## src/rtl/axi_lite_master.sv

```systemverilog
// axi_lite_master: AXI4-Lite initiator for single-beat register reads/writes.
// Accepts one command at a time on cmd_*, runs one AW/W/B or AR/R transaction,
// and returns the result on rsp_* with the transaction latency in cycles.
// Ports:
//   M_AXI_ACLK, M_AXI_ARESET   clock, synchronous active-high reset
//   cmd_*                      command request (valid/ready)
//   rsp_*                      result (valid/ready), latency saturates at all-ones
//   busy                       high whenever a command is in flight or pending result
//   M_AXI_*                    AXI4-Lite master channels AW, W, B, AR, R
module axi_lite_master #(
    parameter int unsigned C_M_AXI_DATA_WIDTH = 32,
    parameter int unsigned C_M_AXI_ADDR_WIDTH = 9,
    parameter int unsigned LAT_WIDTH          = 16
) (
    input  logic                              M_AXI_ACLK,
    input  logic                              M_AXI_ARESET,

    input  logic                              cmd_valid,
    output logic                              cmd_ready,
    input  logic                              cmd_write,
    input  logic [C_M_AXI_ADDR_WIDTH-1:0]     cmd_addr,
    input  logic [C_M_AXI_DATA_WIDTH-1:0]     cmd_wdata,
    input  logic [C_M_AXI_DATA_WIDTH/8-1:0]   cmd_wstrb,

    output logic                              rsp_valid,
    input  logic                              rsp_ready,
    output logic                              rsp_write,
    output logic [C_M_AXI_DATA_WIDTH-1:0]     rsp_rdata,
    output logic [1:0]                        rsp_resp,
    output logic [LAT_WIDTH-1:0]              rsp_latency,
    output logic                              busy,

    output logic [C_M_AXI_ADDR_WIDTH-1:0]     M_AXI_AWADDR,
    output logic                              M_AXI_AWVALID,
    input  logic                              M_AXI_AWREADY,
    output logic [C_M_AXI_DATA_WIDTH-1:0]     M_AXI_WDATA,
    output logic [C_M_AXI_DATA_WIDTH/8-1:0]   M_AXI_WSTRB,
    output logic                              M_AXI_WVALID,
    input  logic                              M_AXI_WREADY,
    input  logic [1:0]                        M_AXI_BRESP,
    input  logic                              M_AXI_BVALID,
    output logic                              M_AXI_BREADY,
    output logic [C_M_AXI_ADDR_WIDTH-1:0]     M_AXI_ARADDR,
    output logic                              M_AXI_ARVALID,
    input  logic                              M_AXI_ARREADY,
    input  logic [C_M_AXI_DATA_WIDTH-1:0]     M_AXI_RDATA,
    input  logic [1:0]                        M_AXI_RRESP,
    input  logic                              M_AXI_RVALID,
    output logic                              M_AXI_RREADY
);

    localparam int unsigned DW = C_M_AXI_DATA_WIDTH;
    localparam int unsigned SW = C_M_AXI_DATA_WIDTH / 8;
    localparam int unsigned AW = C_M_AXI_ADDR_WIDTH;

    typedef enum logic [2:0] {
        IDLE,
        WR_REQ,
        WR_RESP,
        RD_REQ,
        RD_DATA,
        RESULT
    } state_e;

    state_e                state_q;
    logic [AW-1:0]         addr_q;
    logic [DW-1:0]         wdata_q;
    logic [SW-1:0]         wstrb_q;
    logic                  awvalid_q;
    logic                  wvalid_q;
    logic                  bready_q;
    logic                  arvalid_q;
    logic                  rready_q;
    logic                  rsp_valid_q;
    logic                  rsp_write_q;
    logic [DW-1:0]         rsp_rdata_q;
    logic [1:0]            rsp_resp_q;
    logic [LAT_WIDTH-1:0]  lat_q;

    // Each write channel is finished once its VALID has dropped or is handshaking now.
    logic aw_done_c;
    logic w_done_c;
    assign aw_done_c = !awvalid_q || M_AXI_AWREADY;
    assign w_done_c  = !wvalid_q  || M_AXI_WREADY;

    // Transaction sequencer with registered bus and result outputs.
    always_ff @(posedge M_AXI_ACLK) begin
        if (M_AXI_ARESET) begin
            state_q     <= IDLE;
            addr_q      <= '0;
            wdata_q     <= '0;
            wstrb_q     <= '0;
            awvalid_q   <= 1'b0;
            wvalid_q    <= 1'b0;
            bready_q    <= 1'b0;
            arvalid_q   <= 1'b0;
            rready_q    <= 1'b0;
            rsp_valid_q <= 1'b0;
            rsp_write_q <= 1'b0;
            rsp_rdata_q <= '0;
            rsp_resp_q  <= '0;
            lat_q       <= '0;
        end else begin
            // Latency counts every bus-phase cycle, including the B/R handshake cycle.
            if ((state_q == WR_REQ || state_q == WR_RESP ||
                 state_q == RD_REQ || state_q == RD_DATA) &&
                (lat_q != {LAT_WIDTH{1'b1}})) begin
                lat_q <= lat_q + LAT_WIDTH'(1);
            end

            case (state_q)
                IDLE: begin
                    if (cmd_valid) begin
                        addr_q      <= cmd_addr;
                        rsp_write_q <= cmd_write;
                        lat_q       <= '0;
                        if (cmd_write) begin
                            wdata_q   <= cmd_wdata;
                            wstrb_q   <= cmd_wstrb;
                            awvalid_q <= 1'b1;
                            wvalid_q  <= 1'b1;
                            state_q   <= WR_REQ;
                        end else begin
                            arvalid_q <= 1'b1;
                            state_q   <= RD_REQ;
                        end
                    end
                end

                WR_REQ: begin
                    if (awvalid_q && M_AXI_AWREADY) begin
                        awvalid_q <= 1'b0;
                    end
                    if (wvalid_q && M_AXI_WREADY) begin
                        wvalid_q <= 1'b0;
                    end
                    if (aw_done_c && w_done_c) begin
                        bready_q <= 1'b1;
                        state_q  <= WR_RESP;
                    end
                end

                WR_RESP: begin
                    if (M_AXI_BVALID) begin
                        rsp_resp_q  <= M_AXI_BRESP;
                        rsp_rdata_q <= '0;
                        bready_q    <= 1'b0;
                        rsp_valid_q <= 1'b1;
                        state_q     <= RESULT;
                    end
                end

                RD_REQ: begin
                    if (M_AXI_ARREADY) begin
                        arvalid_q <= 1'b0;
                        rready_q  <= 1'b1;
                        state_q   <= RD_DATA;
                    end
                end

                RD_DATA: begin
                    if (M_AXI_RVALID) begin
                        rsp_rdata_q <= M_AXI_RDATA;
                        rsp_resp_q  <= M_AXI_RRESP;
                        rready_q    <= 1'b0;
                        rsp_valid_q <= 1'b1;
                        state_q     <= RESULT;
                    end
                end

                RESULT: begin
                    if (rsp_ready) begin
                        rsp_valid_q <= 1'b0;
                        state_q     <= IDLE;
                    end
                end

                default: begin
                    state_q <= IDLE;
                end
            endcase
        end
    end

    assign cmd_ready     = (state_q == IDLE);
    assign busy          = (state_q != IDLE);

    assign rsp_valid     = rsp_valid_q;
    assign rsp_write     = rsp_write_q;
    assign rsp_rdata     = rsp_rdata_q;
    assign rsp_resp      = rsp_resp_q;
    assign rsp_latency   = lat_q;

    assign M_AXI_AWADDR  = addr_q;
    assign M_AXI_AWVALID = awvalid_q;
    assign M_AXI_WDATA   = wdata_q;
    assign M_AXI_WSTRB   = wstrb_q;
    assign M_AXI_WVALID  = wvalid_q;
    assign M_AXI_BREADY  = bready_q;
    assign M_AXI_ARADDR  = addr_q;
    assign M_AXI_ARVALID = arvalid_q;
    assign M_AXI_RREADY  = rready_q;

endmodule

```

## config.mk

```make
export PLATFORM = asap7
export DESIGN_NAME = axi_lite_master
export DESIGN_NICKNAME = d
export VERILOG_FILES = /design/src/rtl/axi_lite_master.sv
export SDC_FILE = /design/constraint.sdc
export NUM_CORES = 1
export LEC_CHECK = 0
export BUFFER_PORTS_ARGS = -buffer_cell BUFx3_ASAP7_75t_R
export CAP_MARGIN = 20
export CORE_MARGIN = 1.5
export CORE_UTILIZATION = 43
export CORNER = TC
export CTS_CLUSTER_SIZE = 10
export DETAILED_ROUTE_END_ITERATION = 16
export GPL_TIMING_DRIVEN = 0
export PLACE_DENSITY = 0.73
export SYNTH_ARGS = -nofsm -noshare
export SYNTH_HDL_FRONTEND = slang
export SYNTH_SLANG_ARGS = --single-unit
```

## constraint.sdc

```tcl
# times in ps, capacitances in fF
create_clock -name M_AXI_ACLK -period 360 [get_ports M_AXI_ACLK]
set_clock_uncertainty 15 [all_clocks]
set_input_delay 36 -clock M_AXI_ACLK [delete_from_list [all_inputs] [get_ports M_AXI_ACLK]]
set_output_delay 36 -clock M_AXI_ACLK [all_outputs]
set_load 0.5 [all_outputs]
```

==> results.yml, run 1 <==
floorplan:
  die-area_um2: 246.4
  row_count: 46
  coreArea_um2: 156.9
  die_w_um: 15.70
  initial_core_util_pct: 44.17
  die_y_um: 15.70
  io-pin-count: 204
timing:
  final_max_slew_viol_count: 0
  finalSetupTns_ps: 0
  fin_crit_sh_pct: 89.09
  rsz0062_at_grt: "no"
  max-slew-margin-rel_pct: 78.99
  period_minus_slack_ps: 320.7
  fmax_mhz: 3118
  worstMarginPinSlew_ps: 67.24
  hold_viol: 0
  setup_viol: 0
synth:
  synth.avg_cell_area_um2: 0.1225
  ys_ff_latch: 105
  yosysTopAreaCellShare_pct: 44.17
  ys_warn_count: 1
  synthCells: 566
  synth_top_area_cell: "DFFHQNx1"
  ys_seq_area_share_pct: 44.17
  synthTopCellsByArea: "DFFHQNx1, OA211x2, INVx1"
  synth_nets: 657
  synth_area_um2: 69.31
  synth.distinct_cells: 25
drt:
  drt-vias-per-instance: 6.160
  routed.top_layer: "M5"
  route.vias.total: 6215
  ant_nets: 0
  m2_length_um: 708
  drtIter0Drc: 115
  wl_um: 1907
  wl_m3_um: 885
  wl_m4_um: 191
  wl_per_cell_um: 1.890
  drc: 0
  drt_pre_antenna_iters: 4
grt:
  grt_pass1_wl_um: 2968
  gr-total-overflow: 0
  first_global_vias: 6109
  grt_max_degree: 17
  grt_use_total_pct: 9.232
clock_network:
  clock_latency_ps: 66
  cts_setup_buffers: 0
  cts_tree: "built"
  post_cts_resized: 0
  hold_buffers: 132
  cts_inserted_buffers: 9
  ctsRootBufferMaster: "BUFx4"
  cts_max_level: 3
  clk_path_buf_depth: 2
  clock_sinks: 105
  clkSlewWorstSetupHoldPaths_ps: 29
setup_path:
  crit_fanout: 10
  worstPathArrival_ps: 270
  cp-end-kind: "output pin"
  start_kind: "flip-flop"
  cpPeakStageDelay_ps: 79
  crit_chain: "AND3x1 -> BUFx2 -> INVx1 -> BUFx3"
  critical_path.top_delay_family: "flip-flops"
  path_class: "flip-flop to output pin"
  crit_required_ps: 309
  crit_buf_inv: 3
  slowest_stage: "DFFHQNx1"
placed_design:
  numPortBuffers: 203
  dp_hpwl_um: 1430
  place_congestion: 0.5915
flow_run:
  maxCapViolCount: 0
run_status:
  status: "completed"
finish:
  antenna_cells: 0
  synthToLayoutAreaGrowth_pct: 46.59
  drive_gt1_share_pct: 55.62
  final_util_pct: 64.74
  final_nets: 1004
min_path:
  min_path_type: "primary input to flip-flop"
power_and_ir_drop:
  peakVddDrop_mv: 4.492
  p_leak_nw: 104.7
  powerDensity_mw_per_mm2: 12000
[layout make-up]
type | count | area [um2]
plain buffers | 45 | 3.281
clock buffers | 13 | 1.983
clock inverters | 2 | 0.1750
fillers | 779 | 55.33
inverters | 112 | 4.899
multi-input cells | 304 | 30.52
flip-flops and latches | 105 | 30.62
well taps | 92 | 2.683
repair buffers | 336 | 27.45
[power breakdown]
group | switching, W | internal [W]
Sequential | 0.0000253 | 0.000440
Clock | 0.000114 | 0.000111
Combinational | 0.000246 | 0.000282
Total | 0.000386 | 0.000833
[synth_stat cells]
library cell  instances
AOI211x1              2
OA21x2               40
AND2x2                6
OR4x2                 3
OR2x2                 2
AOI21x1               6
XNOR2x2               4
BUFx2                45
NOR2x1               39
AND3x1               10
OA211x2              55
OR3x1                11
AND3x2                2
INVx1               112
OAI21x1               8
NAND2x1              41
NAND3x2               1
AO21x1               55
AND4x1                5
OR5x1                 2
NAND2x2               1
OAI22x1               1
XNOR2x1               2
OR4x1                 8
DFFHQNx1            105
[placed cells by master (no fill, tap or decap), drive strengths merged, types with 5 or more instances in the layout]
master,n
XNOR2,6
OA21,40
NAND2,42
AND3,12
BUF,394
AOI21,6
OR4,11
OR3,11
DFFHQN,105
OA211,55
OAI21,8
AND4,5
AND2,6
AO21,55
NOR2,39
INV,114
[worst paths after layout]
check	from	to	slack, ps	depth (start not counted)
worst max-delay path	state_q[2]$_SDFFE_PP0P_	busy	39	4
worst min-delay path	M_AXI_RRESP[0]	rsp_resp[0]$_SDFFE_PP0P_	3	4
worst max register to register	state_q[2]$_SDFFE_PP0P_	M_AXI_WDATA[22]$_SDFFE_PP0P_	49	6
worst min register to register	M_AXI_BREADY$_SDFFE_PP0P_	M_AXI_BREADY$_SDFFE_PP0P_	43	1
[per-layer routing]
layer	vias up	track usage, %
M4	119	3.002
M7	-	0
M1	2519	-
M2	3163	19.73
M3	414	18.35
M6	0	0
M5	0	3.868
[stage by stage]
stage	cell area, um2	instances	setup WS [ps]	hold slack (ps)	power [W]
2_1_floorplan	69.31	566	64.29	30.91	0.0008193
3_3_place_gp	89.75	861	54.85	44.04	0.0009749
3_5_place_dp	89.75	861	50.39	44.14	0.0009812
4_1_cts	101.5	1008	39.32	0.7954	0.001221
5_1_grt	101.6	1009	28.13	0.1656	0.001259
6_report	101.6	1009	39.29	3.432	0.001219
[state kept, by name, summed over array words and instances, names as in the netlist]
signal,cells
M_AXI_AWVALID,1
rsp_latency,16
M_AXI_RREADY,1
M_AXI_ARVALID,1
M_AXI_WVALID,1
M_AXI_WSTRB,4
M_AXI_BREADY,1
M_AXI_ARADDR,9
rsp_valid,1
state_q,3
M_AXI_WDATA,32
rsp_write,1
rsp_resp,2
rsp_rdata,32
[cell families (layout without fill, tap and decap cells)]
| kind of cell | count (synthesis) | count (layout) | synth area share, % |
|---|---|---|---|
| buffers and inverters | 157 | 508 | 11.80 |
| and+or+nand+nor | 131 | 131 | 17.44 |
| DFF | 105 | 105 | 44.17 |
| AOI/OAI and AO/OA | 167 | 167 | 25.16 |
| xor gates and xnor gates | 6 | 6 | 1.430 |
[tightest hold or removal path: cells and delay by family]
family	cells	cell delay [ps]
buf+inv	1	15
compound gates	2	42
simple gates	1	7
(Power assumes the default switching activity.)
==> inputs of run 2 (changes only) <==
--- a/config.mk
+++ b/config.mk
@@ -7,9 +7,10 @@
 export LEC_CHECK = 0
 export BUFFER_PORTS_ARGS = -buffer_cell BUFx3_ASAP7_75t_R
 export CAP_MARGIN = 20
-export CORE_MARGIN = 1.5
+export CORE_MARGIN = 2
 export CORE_UTILIZATION = 43
 export CORNER = TC
+export CTS_CLUSTER_DIAMETER = 8
 export CTS_CLUSTER_SIZE = 10
 export DETAILED_ROUTE_END_ITERATION = 16
 export GPL_TIMING_DRIVEN = 0
==> run 2 against run 1 <==
  * Utilization shrank 0.18 points
  * Combinational power about the same
  * Register-to-register slack gained 2 ps
  * Critical endpoint unchanged
==> results.yml, run 2 (same netlist as run 1, synthesis figures left out) <==
power_and_ir_drop:
  total_power_w: 0.001199
  powerDensity_mw_per_mm2: 11840
  peakVddDrop_mv: 4.280
  p_leak_nw: 104.2
clock_network:
  clk_path_buf_depth: 2
  ctsRootBufferMaster: "BUFx4"
  clock_latency_ps: 66
  post_cts_resized: 0
  cts_max_level: 3
  cts_inserted_buffers: 9
  hold_buffers: 131
  clkSlewWorstSetupHoldPaths_ps: 30
  cts_tree: "built"
  clock_sinks: 105
  cts_setup_buffers: 0
drt:
  drc: 0
  route.vias.total: 6230
  wl_per_cell_um: 1.992
  drt_pre_antenna_iters: 4
  drt-vias-per-instance: 6.174
  drtIter0Drc: 142
  wl_um: 2010
  m2_length_um: 727
  wl_m3_um: 948
  wl_m4_um: 196
  ant_nets: 0
finish:
  seq_area_um2: 30.62
  drive_gt1_share_pct: 55.62
  final_cells: 1009
  antenna_cells: 0
  multi_input_area_um2: 30.52
  mostFrequentLayoutCell: "BUFx3"
  final_cell_mix: "BUFx3, BUFx2, INVx1"
  final_nets: 1004
  synthToLayoutAreaGrowth_pct: 46.19
  fillers: 772
timing:
  hold_viol: 0
  max-slew-margin-rel_pct: 79.64
  setup_viol: 0
  finalSetupTns_ps: 0
  fin_crit_sh_pct: 87.84
  setup_ws_ps: 43.79
  fmax_mhz: 3162
  final_max_slew_viol_count: 0
  period_minus_slack_ps: 316.2
  rsz0062_at_grt: "no"
  worstMarginPinSlew_ps: 65.16
flow_run:
  maxCapViolCount: 0
grt:
  gr-total-overflow: 0
  grt_max_degree: 17
  grt_use_total_pct: 8.537
  first_global_vias: 6133
  grt_pass1_wl_um: 3091
setup_path:
  cpPeakStageDelay_ps: 78
  crit_required_ps: 309
  path_class: "flip-flop to output pin"
  worstPathArrival_ps: 265
  crit_fanout: 10
  slowest_stage: "DFFHQNx1"
  crit_chain: "AND3x1 -> BUFx2 -> INVx1 -> BUFx3"
  cp-end-kind: "output pin"
  start_kind: "flip-flop"
placed_design:
  place_congestion: 0.5925
  dp_hpwl_um: 1523
  pre_cts_ws_ps: 51.03
  numPortBuffers: 203
  dp.cells: 861
floorplan:
  die_y_um: 16.70
  die_w_um: 16.70
  die-area_um2: 278.8
  io-pin-count: 204
  initial_core_util_pct: 44.17
  row_count: 46
  coreArea_um2: 156.9
run_status:
  status: "completed"
min_path:
  min_path_type: "primary input to flip-flop"
==> run 2: cell types whose count changed in the layout (fill, tap and decap cells not counted), sizes merged <==
cell  previous run  this run
BUF            394       393
INV            114       115
==> run 2: path summary, 6_finish.rpt <==
check / start / endpoint / slack (ps) / cells after the start
max: state_q[2]$_SDFFE_PP0P_ / busy / 44 / 4
min: M_AXI_RDATA[16] / rsp_rdata[16]$_SDFFE_PP0P_ / 5 / 5
max reg2reg: rsp_latency[7]$_SDFF_PP0_ / rsp_latency[5]$_SDFF_PP0_ / 51 / 5
min reg2reg: M_AXI_BREADY$_SDFFE_PP0P_ / M_AXI_BREADY$_SDFFE_PP0P_ / 43 / 1
==> run 2: power breakdown <==
group	switching [W]	internal, W
logic	0.000247	0.000282
registers	0.0000253	0.000440
clock network	0.000114	0.0000913
total	0.000386	0.000813
==> run 2: cell type report <==
cell class | count | share of cell area, %
multi-input combinational | 304 | 30.12
sequential | 105 | 30.22
tap | 92 | 2.647
clock inverter | 3 | 0.2446
buffer | 45 | 3.237
clock buffer | 12 | 1.612
timing repair buffer | 336 | 27.09
inverter | 112 | 4.835
==> run 2: worst max-delay path: cells and delay by family, from the launching register on <==
family	cells	cell delay (ps)
buffers and inverters	3	71
and+or+nand+nor	1	49
DFF	1	78
==> run 2: routing by layer <==
metal | track usage (%) | vias up | share of wire [%]
M7 | 0 | - | 0
M6 | 0 | 0 | 0
M5 | 4.021 | 2 | 6.8
M4 | 3.412 | 137 | 9.8
M3 | 17.36 | 419 | 47
M2 | 16.82 | 3153 | 36
M1 | - | 2519 | -
==> run 2: through the flow <==
stage          utilization, %  hold WS [ps]  area, um2
4_1_cts                 64.47        0.1166      101.2
2_1_floorplan               -         30.91      69.31
5_1_grt                 64.57       0.01193      101.3
6_report                64.57         4.823      101.3
3_3_place_gp            57.19         43.75      89.75
3_5_place_dp            57.19         44.31      89.75
==> inputs of run 3 (changes only) <==
--- a/config.mk
+++ b/config.mk
@@ -8,13 +8,13 @@
 export BUFFER_PORTS_ARGS = -buffer_cell BUFx3_ASAP7_75t_R
 export CAP_MARGIN = 20
 export CORE_MARGIN = 2
-export CORE_UTILIZATION = 43
+export CORE_UTILIZATION = 38
 export CORNER = TC
 export CTS_CLUSTER_DIAMETER = 8
 export CTS_CLUSTER_SIZE = 10
 export DETAILED_ROUTE_END_ITERATION = 16
 export GPL_TIMING_DRIVEN = 0
-export PLACE_DENSITY = 0.73
+export PLACE_DENSITY = 0.66
 export SYNTH_ARGS = -nofsm -noshare
 export SYNTH_HDL_FRONTEND = slang
 export SYNTH_SLANG_ARGS = --single-unit
==> constraint.sdc (replaced) <==
# times in ps, capacitances in fF
create_clock -name M_AXI_ACLK -period 360 [get_ports M_AXI_ACLK]
set_clock_uncertainty 15 [all_clocks]
set_input_delay 72 -clock M_AXI_ACLK [delete_from_list [all_inputs] [get_ports M_AXI_ACLK]]
set_output_delay 72 -clock M_AXI_ACLK [all_outputs]
set_load 0.5 [all_outputs]
==> run 3 against run 2 <==
  * Total power shrank 0.81%
  * Combinational power shrank 5.1%
  * Count of clock-buffer cells in the layout down 1
  * Sequential cell count did not move
  * Critical path depth unchanged
  * Utilization is 12 points lower
  * First-iteration DRC count decreased by 35%
  * Largest cell class is now sequential cells
==> results.yml, run 3 (same netlist as run 1, synthesis figures left out) <==
setup_path:
  critical_path.top_delay_family: "flip-flops"
  endpoint: "busy"
  critPathLaunch: "state_q[2]$_SDFFE_PP0P_"
  reg2reg_from: "rsp_latency[7]$_SDFF_PP0_"
  reg2reg_setup_slack_ps: 50
  reg2reg_depth: 5
  reg2reg_to: "rsp_latency[5]$_SDFF_PP0_"
  worstPathArrival_ps: 258
  cp.depth: 4
  path_class: "flip-flop to output pin"
  cp-end-kind: "output pin"
  cpPeakStageDelay_ps: 77
  crit_chain: "AND3x2 -> BUFx2 -> INVx1 -> BUFx3"
  crit_required_ps: 273
  crit_fanout: 10
  crit_buf_inv: 3
  slowest_stage: "DFFHQNx2"
  start_kind: "flip-flop"
clock_network:
  clk_path_buf_depth: 2
  clock_sinks: 105
  clkSlewWorstSetupHoldPaths_ps: 32
  cts_tree: "built"
  ctsRootBufferMaster: "BUFx4"
  cts_max_level: 3
  cts_inserted_buffers: 9
  hold_buffers: 0
  clock_latency_ps: 68
drt:
  ant_nets: 0
  route.vias.total: 5595
  drt-vias-per-instance: 6.336
  drt_pre_antenna_iters: 4
  wl_um: 1888
  wl_per_cell_um: 2.138
  drtIter0Drc: 93
  drc: 0
floorplan:
  die_w_um: 17.51
  initial_core_util_pct: 38.96
  coreArea_um2: 177.9
  io-pin-count: 204
  die-area_um2: 306.4
  die_y_um: 17.51
  row_count: 49
flow_run:
  maxCapViolCount: 0
timing:
  worstMarginPinSlew_ps: 63.59
  setup_viol: 0
  fmax_mhz: 2897
  final_max_slew_viol_count: 0
  finalSetupTns_ps: 0
  period_minus_slack_ps: 345.1
  setup_ws_ps: 14.87
  hold_viol: 0
  fin_crit_sh_pct: 95.87
  rsz0062_at_grt: "no"
  max-slew-margin-rel_pct: 80.13
grt:
  grt_pass1_wl_um: 2856
  globalRoutem3Util_pct: 13.02
  grt_max_degree: 20
  grt.busiest_layer: "M2"
  gr-usage-m4_pct: 3.240
  first_global_vias: 5400
  use_m2_pct: 15.85
  grt_use_total_pct: 7.331
  gr-total-overflow: 0
finish:
  antenna_cells: 0
  drive_gt1_share_pct: 48.41
  fillers: 949
  mostFrequentLayoutCell: "BUFx3"
  final_nets: 871
  final_cell_mix: "BUFx3, INVx1, DFFHQNx1"
  synthToLayoutAreaGrowth_pct: 34.06
placed_design:
  pre_cts_ws_ps: 49.97
  place_congestion: 0.5614
  dp_hpwl_um: 1558
  numPortBuffers: 203
power_and_ir_drop:
  peakVddDrop_mv: 3.993
  switchingPower_w: 0.0003903
  switching_share_pct: 32.80
  p_leak_nw: 95.61
  p_comb_share_pct: 42.1
  powerDensity_mw_per_mm2: 12800
  seqPwrFrac_pct: 39.1
  internal-power_w: 0.0007993
  clock_power_share_pct: 18.8
min_path:
  whs_path_depth: 3
  min_path_type: "primary input to flip-flop"
run_status:
  status: "completed"
[run 3: cell count changes in the layout (fill, tap and decap cells not counted)]
cell / previous run / this run
AND3x1: 10 / 9
AND3x2: 2 / 3
BUFx2: 179 / 45
CKINVDCx5p33: 0 / 4
DFFHQNx1: 105 / 104
DFFHQNx2: 0 / 1
INVx3: 2 / 0
INVx5: 1 / 0
INVx6: 0 / 1
[run 3: worst min-delay path by stage]
stage,from,to,slack (ps)
final,M_AXI_ARESET,state_q[1]$_SDFFE_PP0P_,13
after global routing,cmd_wdata[4],M_AXI_WDATA[4]$_SDFFE_PP0P_,6
after CTS,M_AXI_ARESET,state_q[1]$_SDFFE_PP0P_,10
after detailed placement,M_AXI_BREADY$_SDFFE_PP0P_,M_AXI_BREADY$_SDFFE_PP0P_,45
after global placement,M_AXI_BREADY$_SDFFE_PP0P_,M_AXI_BREADY$_SDFFE_PP0P_,44
after floorplan,M_AXI_BREADY$_SDFFE_PP0P_,M_AXI_BREADY$_SDFFE_PP0P_,42
[run 3: cell type report]
type | instances | area, um2 | area share, %
Buffer | 45 | 3.281 | 3.531
Clock buffer | 11 | 1.560 | 1.679
Clock inverter | 5 | 1.400 | 1.506
Inverter | 112 | 4.899 | 5.272
Multi-Input combinational cell | 304 | 30.53 | 32.86
Sequential cell | 105 | 30.63 | 32.97
Tap cell | 98 | 2.858 | 3.075
Timing Repair Buffer | 203 | 17.76 | 19.11
[run 3: metal layers]
metal	routed length (um)	vias to the layer above	share of wire, %
M1	-	2255	-
M2	710	2856	38
M3	797	356	42
M4	215	128	11
M5	164	0	8.7
M6	0	0	0
M7	0	-	0
[run 3: worst min-delay path: stages]
cell     delay [ps]
BUFx3            17
OR4x1            17
OAI21x1           7
[run 3: repair_timing]
item | in CTS | in global routing
setup buffers | 0 | 0
gates resized for setup | 1 | 1
setup endpoints to repair | 1 | 1
[run 3: power groups by stage]
stage                     Sequential, W  Combinational [W]  Clock (W)
after floorplan                0.000478           0.000341          0
after global placement         0.000481           0.000498          0
after detailed placement       0.000481           0.000502          0
after CTS                      0.000465           0.000505   0.000227
after global routing           0.000468           0.000530   0.000237
final                          0.000465           0.000501   0.000224
[run 3: stage by stage]
stage / total power [W] / hold WS, ps / area [um2] / cells / util [%]
2_1_floorplan: 0.0008193 / 41.59 / 69.31 / 566 / -
3_5_place_dp: 0.0009839 / 44.72 / 89.93 / 867 / 50.55
6_report: 0.001190 / 12.64 / 92.92 / 883 / 52.23
3_3_place_gp: 0.0009791 / 44.03 / 89.93 / 867 / 50.55
4_1_cts: 0.001197 / 10.20 / 92.90 / 883 / 52.23
5_1_grt: 0.001236 / 6.448 / 92.92 / 883 / 52.23
